<file path="config.mk">
export PLATFORM = ihp-sg13g2
export DESIGN_NAME = spi_slave_ctrl
export DESIGN_NICKNAME = d
export VERILOG_FILES = /design/src/rtl/spi_slave_ctrl.sv
export SDC_FILE = /design/constraint.sdc
export NUM_CORES = 1
export LEC_CHECK = 0
export BUFFER_PORTS_ARGS = -buffer_cell sg13g2_buf_2
export CAP_MARGIN = 20
export CORE_ASPECT_RATIO = 1.5
export CORE_MARGIN = 22
export CORE_UTILIZATION = 25
export DETAILED_ROUTE_END_ITERATION = 6
export SYNTH_ARGS = -nofsm -noshare
export SYNTH_HDL_FRONTEND = slang
export SYNTH_SLANG_ARGS = --single-unit
</file>
<file path="constraint.sdc">
create_clock -name clk -period 1.9 [get_ports clk]
set_input_delay 0.38 -clock clk [delete_from_list [all_inputs] [get_ports clk]]
set_output_delay 0.38 -clock clk [all_outputs]
set_load 0.02 [all_outputs]
</file>
<file path="src/rtl/spi_slave_ctrl.sv">
// spi_slave_ctrl: frame controller for an SPI slave.
// Sequences the external SIPO through one SS_n-framed transaction, decodes the
// command bit, flags a complete frame on rx_valid and serializes one byte of
// RAM read data onto MISO (MSB first) for a read-data frame.
module spi_slave_ctrl #(
    parameter int unsigned FRAME_W = 10,
    parameter int unsigned DATA_W  = 8
) (
    input  logic              clk,
    input  logic              rst_n,
    input  logic              SS_n,
    input  logic              MOSI,
    output logic              shift_en,
    output logic              rx_valid,
    input  logic              tx_valid,
    input  logic [DATA_W-1:0] tx_data,
    output logic              MISO
);

    localparam int unsigned BCW = $clog2(FRAME_W + 1);
    localparam int unsigned TCW = $clog2(DATA_W + 1);

    localparam logic [BCW-1:0] BC_LAST = BCW'(FRAME_W - 1);
    localparam logic [BCW-1:0] BC_FULL = BCW'(FRAME_W);
    localparam logic [TCW-1:0] TC_ONE  = TCW'(1);
    localparam logic [TCW-1:0] TC_FULL = TCW'(DATA_W);

    typedef enum logic [2:0] {
        IDLE,
        CHK_CMD,
        WRITE,
        READ_ADD,
        READ_DATA
    } state_t;

    state_t            state_q;
    state_t            state_d;
    logic [BCW-1:0]    bit_cnt;
    logic [TCW-1:0]    tx_cnt;
    logic [DATA_W-1:0] tx_sreg;
    logic              rd_addr_ok;
    logic              in_frame;
    logic              frame_done;
    logic              tx_load;

    // Frame-state qualifiers shared by the counter and transmit paths
    always_comb begin
        in_frame   = (state_q == WRITE) || (state_q == READ_ADD) || (state_q == READ_DATA);
        frame_done = in_frame && (bit_cnt == BC_LAST);
        tx_load    = (state_q == READ_DATA) && (bit_cnt == BC_FULL) &&
                     (tx_cnt == '0) && tx_valid && !SS_n;
    end

    // State register
    always_ff @(posedge clk or negedge rst_n) begin
        if (!rst_n) begin
            state_q <= IDLE;
        end else begin
            state_q <= state_d;
        end
    end

    // Next-state decode and SIPO shift enable
    always_comb begin
        state_d  = state_q;
        shift_en = 1'b0;
        case (state_q)
            IDLE: begin
                if (!SS_n) begin
                    state_d = CHK_CMD;
                end
            end
            CHK_CMD: begin
                shift_en = 1'b1;
                if (SS_n) begin
                    state_d = IDLE;
                end else if (!MOSI) begin
                    state_d = WRITE;
                end else if (rd_addr_ok) begin
                    state_d = READ_DATA;
                end else begin
                    state_d = READ_ADD;
                end
            end
            default: begin
                shift_en = (bit_cnt < BC_FULL);
                if (SS_n) begin
                    state_d = IDLE;
                end
            end
        endcase
    end

    // Bit counter, frame-complete pulse and read-address tracking
    always_ff @(posedge clk or negedge rst_n) begin
        if (!rst_n) begin
            bit_cnt    <= '0;
            rx_valid   <= 1'b0;
            rd_addr_ok <= 1'b0;
        end else begin
            // The last bit still completes the frame if SS_n rises on the same edge
            rx_valid <= frame_done;
            if (frame_done && (state_q == READ_ADD)) begin
                rd_addr_ok <= 1'b1;
            end else if (frame_done && (state_q == READ_DATA)) begin
                rd_addr_ok <= 1'b0;
            end
            if ((state_q != IDLE) && SS_n) begin
                bit_cnt <= '0;
            end else if (state_q == CHK_CMD) begin
                bit_cnt <= BCW'(1);
            end else if (shift_en) begin
                bit_cnt <= bit_cnt + 1'b1;
            end
        end
    end

    // One-byte MISO serializer for read-data frames
    always_ff @(posedge clk or negedge rst_n) begin
        if (!rst_n) begin
            tx_cnt  <= '0;
            tx_sreg <= '0;
            MISO    <= 1'b0;
        end else if ((state_q != READ_DATA) || SS_n) begin
            tx_cnt  <= '0;
            tx_sreg <= '0;
            MISO    <= 1'b0;
        end else if (tx_load) begin
            // MSB goes straight to MISO; the remaining bits queue in tx_sreg
            MISO    <= tx_data[DATA_W-1];
            tx_sreg <= {tx_data[DATA_W-2:0], 1'b0};
            tx_cnt  <= TC_ONE;
        end else if ((tx_cnt != '0) && (tx_cnt != TC_FULL)) begin
            MISO    <= tx_sreg[DATA_W-1];
            tx_sreg <= {tx_sreg[DATA_W-2:0], 1'b0};
            tx_cnt  <= tx_cnt + 1'b1;
        end else begin
            MISO <= 1'b0;
        end
    end

endmodule

</file>
==> results of run 1 <==
power by group through the flow:
stage | combinational [mW] | sequential, mW | clock (mW)
after floorplan | 0.0663 | 0.651 | 0
after global placement | 0.0968 | 0.658 | 0
after detailed placement | 0.0987 | 0.657 | 0
after CTS | 0.0993 | 0.650 | 0.205
after global routing | 0.110 | 0.652 | 0.224
final | 0.0986 | 0.650 | 0.199
cells in the final DEF, fill, tap and decap left out, types with 3 or more instances in the layout:
master / count
a21oi_1: 16
buf_1: 6
buf_2: 15
buf_4: 5
dfrbpq_1: 21
inv_1: 6
nand2_1: 12
nand3_1: 6
nand4_1: 4
nor2_1: 13
nor3_1: 3
o21ai_1: 15
state kept, by name, summed over array words and instances (netlist names):
register    count
tx_sreg         7
bit_cnt         4
tx_cnt          4
state_q         3
MISO            1
rd_addr_ok      1
rx_valid        1
routing by layer:
| layer | track usage (%) | vias to the layer above | routed length (um) |
|---|---|---|---|
| Metal1 | - | 480 | - |
| Metal2 | 7.99 | 412 | 2010 |
| Metal3 | 3.81 | 4 | 1350 |
| Metal4 | 0 | 0 | 27 |
| Metal5 | 0 | - | 0 |
kinds of logic after synthesis:
kind of cell    count (synthesis)  share of synthesized area [%]
mux                             1                          0.934
xor+xnor                        3                           2.24
simple gates                   51                           24.3
compound gates                 34                           16.3
buf+inv                         7                           3.27
flops                          21                           52.9
synthesized netlist by cell type, types with 2 or more instances:
master	instances	share of area, %
a21o_1	2	1.3
buf_1	2	0.75
nand4_1	4	2.2
dfrbpq_1	21	53
inv_1	3	0.84
nand3b_1	2	1.3
and3_1	2	1.3
o21ai_1	15	7.0
nor3_1	3	1.4
nand3_1	6	2.8
a21oi_1	16	7.5
xor2_1	2	1.5
nor2b_1	2	0.93
nor2_1	13	4.9
nand2_1	12	4.5
worst paths after layout:
path	endpoint	slack [ps]
max in group asynchronous	tx_sreg[5]	1030
worst min register to register	tx_sreg[3]	300
worst max register to register	tx_sreg[1]	770
worst min-delay path	tx_sreg[3]	300
min in group asynchronous	tx_cnt[1]	430
worst max-delay path	shift_en	580
layout make-up:
cell class	count	area share [%]
Sequential cell	21	47.5
Inverter	3	0.754
Multi-Input combinational cell	89	39.3
Timing Repair Buffer	21	8.30
Clock inverter	3	0.754
Clock buffer	5	3.35
tightest hold or removal path, stage by stage (launching register included):
cell and delay (ps):
dfrbpq_1 180, nand2_1 40, a21oi_1 50
per-stage QoR:
step | instances | hold WS, ps | utilization, % | cell area [sq um]
after floorplan | 117 | 268 | - | 1940
after global placement | 134 | 283 | 27.4 | 2080
after detailed placement | 134 | 287 | 27.4 | 2080
after CTS | 142 | 299 | 28.6 | 2160
after global routing | 142 | 316 | 28.6 | 2160
final | 142 | 296 | 28.6 | 2160
==> out/results.tsv, run 1 <==
stage	metric	value	unit
critical_path	worst reg-to-reg path cell count	5	
critical_path	FF-to-FF Start	bit_cnt[3]	
grt	largest net degree at the start of global routing	9	
grt	number of global-route vias before repair	851	
power_and_ir_drop	register share of total power	68.6	%
grt	initial antenna violation count	0	
clock_network	CTS Root Cell	buf_4	
critical_path	Data arrival, critical path	940	ps
outcome	status	finished clean	
critical_path	Cell Chain, Critical Path	nor3_1 -> nor2_1 -> buf_2	
critical_path	Worst Path Max Fanout	7	
floorplanning	Initial Util	25.7	%
clock_network	clock transition at the registers of the reported paths	40	ps
critical_path	slowest stage cell, crit path	nor3_1	
floorplanning	width of the die	116	um
drt	via count	896	
synthesis	sequential fraction of the synthesis area	52.9	%
grt	GRT Residual Overflow	0	
clock_network	clk sinks	21	
critical_path	Setup crit start	state_q[2]	
power_and_ir_drop	Logic pwr share	10.4	%
power_and_ir_drop	clock share of power	21.0	%
power_and_ir_drop	Worst VDD drop	0.00417	V
grt	Tot GR Track Use	2.81	%
clock_network	CTS tree	done	
synthesis	cell area after synthesis	1940	sq um
sta	Final Max Slew Viols	0	
synthesis	Synth Area per Inst	16.6	sq um
sta	Setup TNS Final	0	ps
placement	number of port buffers	15	
sta	Worst-Margin Slew	324	ps
floorplanning	DIE AREA	17600	sq um
critical_path	Worst Path Required	1520	ps
critical_path	crit end category	output pin	
power_and_ir_drop	switching pwr	182	uW
floorplanning	I/O pin total	16	
sta	Rel. slew slack	87.1	%
power_and_ir_drop	power density over the cells	438	nW/um^2
placement	post-place setup slack	704	ps
placement	hpwl dp	2630	um
sta	final hold violation count	0	
placement	gp weighted congestion	0.501	
flow_run	# Max-Cap Violations	0	
synthesis	dominant synthesized flop cell	dfrbpq_1	
drt	Avg WL per Cell	23.9	um
drt	Via density	6.31	
synthesis	Cells after Synth	117	
finish	total area of sequential cells	1030	sq um
sta	post-layout min period	1320	ps
critical_path	crit path launch type	register	
grt	first-pass GRT wire length	5340	um
floorplanning	core area	7570	sq um
drt	Post-Route WL	3390	um
sta	Achievable Freq	757	MHz
clock_network	Resized Gates After CTS	0	
finish	antenna cells	0	
drt	DRC	0	
drt	antenna-violating nets left	0	
critical_path	crit-path leading delay family	simple AND/OR/NAND/NOR gates	
clock_network	maximum clock path buffer count	2	
finish	Filler cells	535	
drt	DR pass1 iterations	3	
sta	worst setup margin	579	ps
floorplanning	die extent in y	152	um
floorplanning	# rows	28	
finish	multi-input logic area	851	sq um
drt	Iteration-0 DRC Markers	62	
power_and_ir_drop	switching share of power	19.2	%
sta	Setup violations, final	0	
critical_path	crit-path max cell delay	310	ps
clock_network	hold-fix buffers at CTS	0	
synthesis	Synthesis Warnings	1	
floorplanning	tap cells	0	
sta	max-fanout violation count	0	
hold_path	hold crit path type	reg -> reg	
critical_path	WS Path Type	reg -> out	
critical_path	critical path depth	3	
power_and_ir_drop	post-route total power	948	uW
clock_network	CTS buffer count	5	
finish	ratio of cells with drive above 1 in the final layout	16.2	%
finish	Layout Nets	154	
synthesis	Distinct cells, synth	27	
power_and_ir_drop	Lkg Pwr	339	nW
clock_network	H-tree depth	2	
sta	unrepaired setup endpoints after global routing	false	
hold_path	worst hold start	tx_sreg[3]	
synthesis	#FFs+latches synth	21	
power_and_ir_drop	Internal Dissipation	765	uW
synthesis	syn nets	130	
finish	Area Growth Syn to Fin	11.4	%
critical_path	WP buf/inv	1	
sta	fin crit share	69.5	%
clock_network	post-CTS setup buffer count	0	
sta	final worst clock skew	5.37	ps
hold_path	Hold Crit Depth	2	
clock_network	Skew-Pair Late Insertion Delay	190	ps
(Power assumes the default switching activity.)
==> inputs of run 2 (changes only) <==
clock period = 1.3 ns   (was 1.9 ns; I/O delays follow)
==> run 2 against run 1 <==
Core utilization rose by 0.096 points. Via count rose by 0.56%. Register-to-register slack got worse by 570 ps.
==> out/results.tsv, run 2 (synthesis results as in run 1) <==
stage	metric	value	unit	change
outcome	status	finished clean		
drt	Via density	6.30		-0.15%
finish	multi-input logic area	851	sq um	unchanged
grt	GRT Residual Overflow	0		unchanged
critical_path	Cell Chain, Critical Path	nor2_1 -> nor2_1 -> nor2_1 -> buf_2		
drt	via count	901		+0.56%
finish	Largest regs	tx_sreg: 7 flops, bit_cnt: 4 flops, tx_cnt: 4 flops		
critical_path	WP buf/inv	1		unchanged
power_and_ir_drop	Lkg Pwr	341	nW	+0.50%
power_and_ir_drop	Internal Dissipation	1.12	mW	+46%
finish	total area of sequential cells	1030	sq um	unchanged
sta	Worst-Margin Slew	330	ps	+6.13 ps
finish	Finished Core Util	28.7	%	+0.096 points
critical_path	crit end category	output pin		
critical_path	crit-path leading delay family	simple AND/OR/NAND/NOR gates		
clock_network	post-CTS setup buffer count	0		unchanged
finish	Layout Nets	155		+0.65%
clock_network	hold-fix buffers at CTS	0		unchanged
finish	max reg flops	7		unchanged
floorplanning	I/O pin total	16		unchanged
critical_path	slowest stage cell, crit path	dfrbpq_1		
clock_network	CTS tree	done		
finish	most frequent cells in the layout	dfrbpq_1 (21), a21oi_1 (16), o21ai_1 (15), buf_2 (15), nor2_1 (13)		
grt	initial antenna violation count	0		unchanged
drt	Post-Route WL	3420	um	+0.97%
hold_path	Hold EP	state_q[0]		
power_and_ir_drop	Logic pwr share	10.4	%	about the same
power_and_ir_drop	switching pwr	274	uW	+50%
hold_path	Hold Crit Depth	2		unchanged
placement	gp weighted congestion	0.494		-1.4%
clock_network	Resized Gates After CTS	0		unchanged
sta	Setup violations, final	0		unchanged
finish	ratio of cells with drive above 1 in the final layout	16.1	%	-0.11 points
clock_network	clock transition at the registers of the reported paths	50	ps	about the same
drt	antenna-violating nets left	0		unchanged
critical_path	worst reg2reg setup slack	200	ps	-570 ps
finish	antenna cells	0		unchanged
flow_run	# Max-Cap Violations	0		unchanged
grt	Tot GR Track Use	2.80	%	-0.011 points
clock_network	H-tree depth	2		unchanged
critical_path	crit-path max cell delay	230	ps	-80 ps
power_and_ir_drop	Worst VDD drop	0.00319	V	-24%
grt	largest net degree at the start of global routing	9		unchanged
critical_path	Data arrival, critical path	910	ps	-30 ps
placement	post-place setup slack	229	ps	-475 ps
critical_path	WS Path Type	reg -> out		
sta	worst setup margin	125	ps	-454 ps
floorplanning	core area	7570	sq um	unchanged
clock_network	CTS buffer count	5		unchanged
floorplanning	width of the die	116	um	unchanged
hold_path	worst hold start	SS_n		
finish	post-route design area	2170	sq um	+0.34%
power_and_ir_drop	clock share of power	21.3	%	+0.3 points
finish	Non-Filler Instances	143		+0.70%
sta	post-layout min period	1170	ps	
floorplanning	die extent in y	152	um	unchanged
sta	Achievable Freq	851	MHz	
critical_path	Worst Path Required	1040	ps	-480 ps
sta	fin crit share	90.4	%	
sta	max-fanout violation count	0		unchanged
sta	Setup TNS Final	0	ps	unchanged
critical_path	FF-to-FF Start	bit_cnt[3]		
finish	Area Growth Syn to Fin	11.8	%	
sta	unrepaired setup endpoints after global routing	false		
floorplanning	Initial Util	25.7	%	unchanged
clock_network	clk sinks	21		unchanged
grt	first-pass GRT wire length	5240	um	-1.8%
critical_path	crit path launch type	register		
finish	commonest non-fill, non-tap cell in the layout	dfrbpq_1		
placement	hpwl dp	2650	um	+1.0%
sta	final hold violation count	0		unchanged
placement	Post-DP Area	2080	sq um	+0.35%
power_and_ir_drop	power density over the cells	642	nW/um^2	+47%
critical_path	Worst Path Max Fanout	7		unchanged
power_and_ir_drop	register share of total power	68.3	%	-0.3 points
drt	Iteration-0 DRC Markers	35		-44%
grt	number of global-route vias before repair	865		+1.6%
finish	register with the most flip-flops	tx_sreg		
placement	placed cell count	135		+0.75%
drt	Avg WL per Cell	23.9	um	+0.27%
sta	Rel. slew slack	86.8	%	-0.24 points
sta	final worst clock skew	5.29	ps	-0.0757 ps
placement	number of port buffers	15		unchanged
clock_network	CTS Root Cell	buf_4		
sta	Final Max Slew Viols	0		unchanged
hold_path	hold crit path type	in -> reg		
floorplanning	# rows	28		unchanged
clock_network	maximum clock path buffer count	2		unchanged
drt	DR pass1 iterations	4		+1
power_and_ir_drop	switching share of power	19.7	%	+0.44 points
finish	Filler cells	528		-1.3%
clock_network	Skew-Pair Late Insertion Delay	190	ps	about the same
floorplanning	DIE AREA	17600	sq um	unchanged
critical_path	worst reg-to-reg path cell count	5		unchanged
floorplanning	tap cells	0		unchanged
drt	DRC	0		unchanged
critical_path	R2R Path End	MISO		
critical_path	most common cell type on the critical path	nor2_1		
critical_path	critical path depth	4		+1
run 2: worst max path at each step:
stage                     slack, ps  startpoint    endpoint
final                           130  state_q[2]    shift_en
after global routing             20  state_q[2]    shift_en
after floorplan                 370  bit_cnt[3]  tx_sreg[1]
after detailed placement        230  bit_cnt[3]        MISO
after global placement          270  bit_cnt[3]        MISO
after CTS                       100  state_q[2]    shift_en
run 2: worst reg2reg max path, stage delays in order, from the launching register on:
cell and delay, ps:
dfrbpq_1 210, nor2b_2 160, and4_1 260, buf_1 140, nand3_1 90, a21oi_1 90
run 2: final cells by class:
cell class / count / share of cell area [%]
Clock buffer: 5 / 3.34
Clock inverter: 3 / 0.752
Inverter: 3 / 0.752
Multi-Input combinational cell: 89 / 39.2
Sequential cell: 21 / 47.4
Timing Repair Buffer: 22 / 8.60
run 2: per-stage QoR:
step | power [mW] | hold WS, ps
2_1_floorplan | 1.05 | 268
5_1_grt | 1.45 | 212
6_report | 1.39 | 218
3_5_place_dp | 1.11 | 286
4_1_cts | 1.40 | 209
3_3_place_gp | 1.11 | 281
run 2: power groups by stage:
stage,registers (mW),clock network (mW),logic [mW]
6_report,0.952,0.297,0.145
5_1_grt,0.957,0.326,0.163
4_1_cts,0.952,0.305,0.147
3_5_place_dp,0.963,0,0.146
3_3_place_gp,0.963,0,0.145
2_1_floorplan,0.952,0,0.0969
run 2: per-layer routing:
metal / up-vias / routed length [um] / GRT usage (%)
Metal5: - / 0 / 0
Metal4: 0 / 37 / 0
Metal3: 4 / 1400 / 4.11
Metal2: 417 / 1980 / 7.53
Metal1: 480 / - / -
==> inputs of run 3 (changes only) <==
GPL_TIMING_DRIVEN = 0   (was not set)
==> run 3 against run 2 <==
Clock-buffer cell count stayed put. Register-to-register slack worse by 40 ps. Flip-flop and latch count stayed put. Non-clock buffer count is 2 higher. Highest routed layer is now Metal3.
==> out/results.tsv, run 3 (synthesis results as in run 1) <==
stage	metric	value	unit	change
sta	unrepaired setup endpoints after global routing	false		
clock_network	clock transition at the registers of the reported paths	40	ps	about the same
critical_path	R2R Path End	MISO		
sta	Setup TNS Final	0	ps	unchanged
drt	DRC	0		unchanged
power_and_ir_drop	power density over the cells	630	nW/um^2	-1.9%
sta	Setup violations, final	0		unchanged
sta	final hold violation count	0		unchanged
floorplanning	# rows	28		unchanged
sta	fin crit share	93.5	%	+3.1 points
sta	Final Max Slew Viols	0		unchanged
floorplanning	core area	7570	sq um	unchanged
sta	final worst clock skew	1.04	ps	-4.25 ps
drt	antenna-violating nets left	0		unchanged
grt	Tot GR Track Use	2.87	%	+0.075 points
outcome	status	finished clean		
clock_network	post-CTS setup buffer count	0		unchanged
floorplanning	width of the die	116	um	unchanged
hold_path	Hold EP	state_q[0]		
clock_network	Resized Gates After CTS	1		+1
sta	max-fanout violation count	0		unchanged
finish	most frequent cells in the layout	dfrbpq_1 (21), a21oi_1 (16), buf_2 (15), o21ai_1 (15), nor2_1 (13)		
floorplanning	Initial Util	25.7	%	unchanged
clock_network	maximum clock path buffer count	2		unchanged
critical_path	worst reg2reg setup slack	160	ps	-40 ps
finish	ratio of cells with drive above 1 in the final layout	17.2	%	+1.2 points
grt	GRT Residual Overflow	0		unchanged
clock_network	clk sinks	21		unchanged
drt	via count	832		-7.7%
floorplanning	tap cells	0		unchanged
finish	Largest regs	tx_sreg: 7 flops, bit_cnt: 4 flops, tx_cnt: 4 flops		
floorplanning	I/O pin total	16		unchanged
finish	max reg flops	7		unchanged
hold_path	Hold Crit Depth	2		unchanged
drt	DR pass1 iterations	3		-1
drt	Post-Route WL	3340	um	-2.4%
finish	antenna cells	0		unchanged
critical_path	crit-path max cell delay	180	ps	-50 ps
drt	Via density	5.74		-8.9%
critical_path	crit path launch type	register		
sta	Worst-Margin Slew	374	ps	+44.2 ps
sta	Achievable Freq	823	MHz	-3.3%
grt	initial antenna violation count	0		unchanged
clock_network	CTS tree	done		
grt	first-pass GRT wire length	5470	um	+4.4%
clock_network	hold-fix buffers at CTS	0		unchanged
critical_path	crit end category	output pin		
hold_path	worst hold start	SS_n		
critical_path	Cell Chain, Critical Path	buf_2 -> buf_1 -> nor3_2 -> nor2_1 -> buf_2		
critical_path	Worst Path Required	1040	ps	about the same
grt	number of global-route vias before repair	886		+2.4%
drt	Avg WL per Cell	23.0	um	-3.8%
critical_path	slowest stage cell, crit path	nor3_2		
critical_path	Worst Path Max Fanout	8		+1
finish	Layout Nets	157		+1.3%
sta	worst setup margin	84.6	ps	-40.5 ps
power_and_ir_drop	Worst VDD drop	0.00286	V	-10%
floorplanning	DIE AREA	17600	sq um	unchanged
clock_network	CTS Root Cell	buf_4		
placement	hpwl dp	2550	um	-4.0%
clock_network	CTS buffer count	5		unchanged
finish	Area Growth Syn to Fin	13.7	%	
power_and_ir_drop	Lkg Pwr	337	nW	-1.1%
placement	number of port buffers	14		-1
critical_path	FF-to-FF Start	bit_cnt[3]		
grt	largest net degree at the start of global routing	9		unchanged
sta	post-layout min period	1220	ps	+40.5 ps
finish	commonest non-fill, non-tap cell in the layout	dfrbpq_1		
hold_path	hold crit path type	in -> reg		
critical_path	worst reg-to-reg path cell count	6		+1
clock_network	H-tree depth	2		unchanged
critical_path	Data arrival, critical path	960	ps	+50 ps
floorplanning	die extent in y	152	um	unchanged
clock_network	Skew-Pair Late Insertion Delay	190	ps	about the same
placement	post-place setup slack	155	ps	-73.5 ps
flow_run	# Max-Cap Violations	0		unchanged
critical_path	most common cell type on the critical path	buf_2		
placement	gp weighted congestion	0.497		+0.44%
finish	register with the most flip-flops	tx_sreg		
drt	Iteration-0 DRC Markers	37		+5.7%
sta	Rel. slew slack	85.1	%	-1.8 points
critical_path	WS Path Type	reg -> out		
## run 3: routing by layer
metal   global-route usage (%)  up-vias  wire (um)
Metal2                    7.75      345       2020
Metal1                       -      487          -
Metal4                       0        0          0
Metal5                       0        -          0
Metal3                    4.21        0       1320
## run 3: worst max-delay path by stage
stage / to / cells past startpoint / slack (ps) / start
after global placement: tx_sreg[1] / 3 / 270 / SS_n
after CTS: shift_en / 5 / 80 / state_q[0]
after global routing: shift_en / 4 / 6 / state_q[2]
final: shift_en / 5 / 80 / state_q[0]
after detailed placement: MISO / 6 / 160 / bit_cnt[3]
after floorplan: tx_sreg[1] / 5 / 370 / bit_cnt[3]
## run 3: worst max-delay path: cells and delay by family, from the launching register on
family                 cells  cell delay (ps)
buffers and inverters      3              330
flip-flops                 1              170
AND/OR/NAND/NOR            2              260
## run 3: cell type report
| type | instances | area, sq um |
|---|---|---|
| clock inverters | 3 | 16.3 |
| fillers | 532 | 5360 |
| multi-input cells | 89 | 858 |
| repair buffers | 20 | 171 |
| inverters | 3 | 16.3 |
| flip-flops and latches | 21 | 1030 |
| clock buffers | 5 | 72.6 |
| plain buffers | 4 | 47.2 |
## run 3: per-stage QoR
| step | hold slack (ps) | power [mW] | area, sq um | utilization (%) | cells |
|---|---|---|---|---|---|
| 2_1_floorplan | 268 | 1.05 | 1940 | - | 117 |
| 3_3_place_gp | 281 | 1.10 | 2070 | 27.3 | 131 |
| 3_5_place_dp | 283 | 1.11 | 2110 | 27.9 | 137 |
| 4_1_cts | 190 | 1.40 | 2210 | 29.2 | 145 |
| 5_1_grt | 188 | 1.45 | 2210 | 29.2 | 145 |
| 6_report | 191 | 1.39 | 2210 | 29.2 | 145 |
## run 3: power breakdown
| group | switching, mW | internal, mW |
|---|---|---|
| sequential | 0.0338 | 0.916 |
| clock | 0.145 | 0.148 |
| combinational | 0.0907 | 0.0572 |
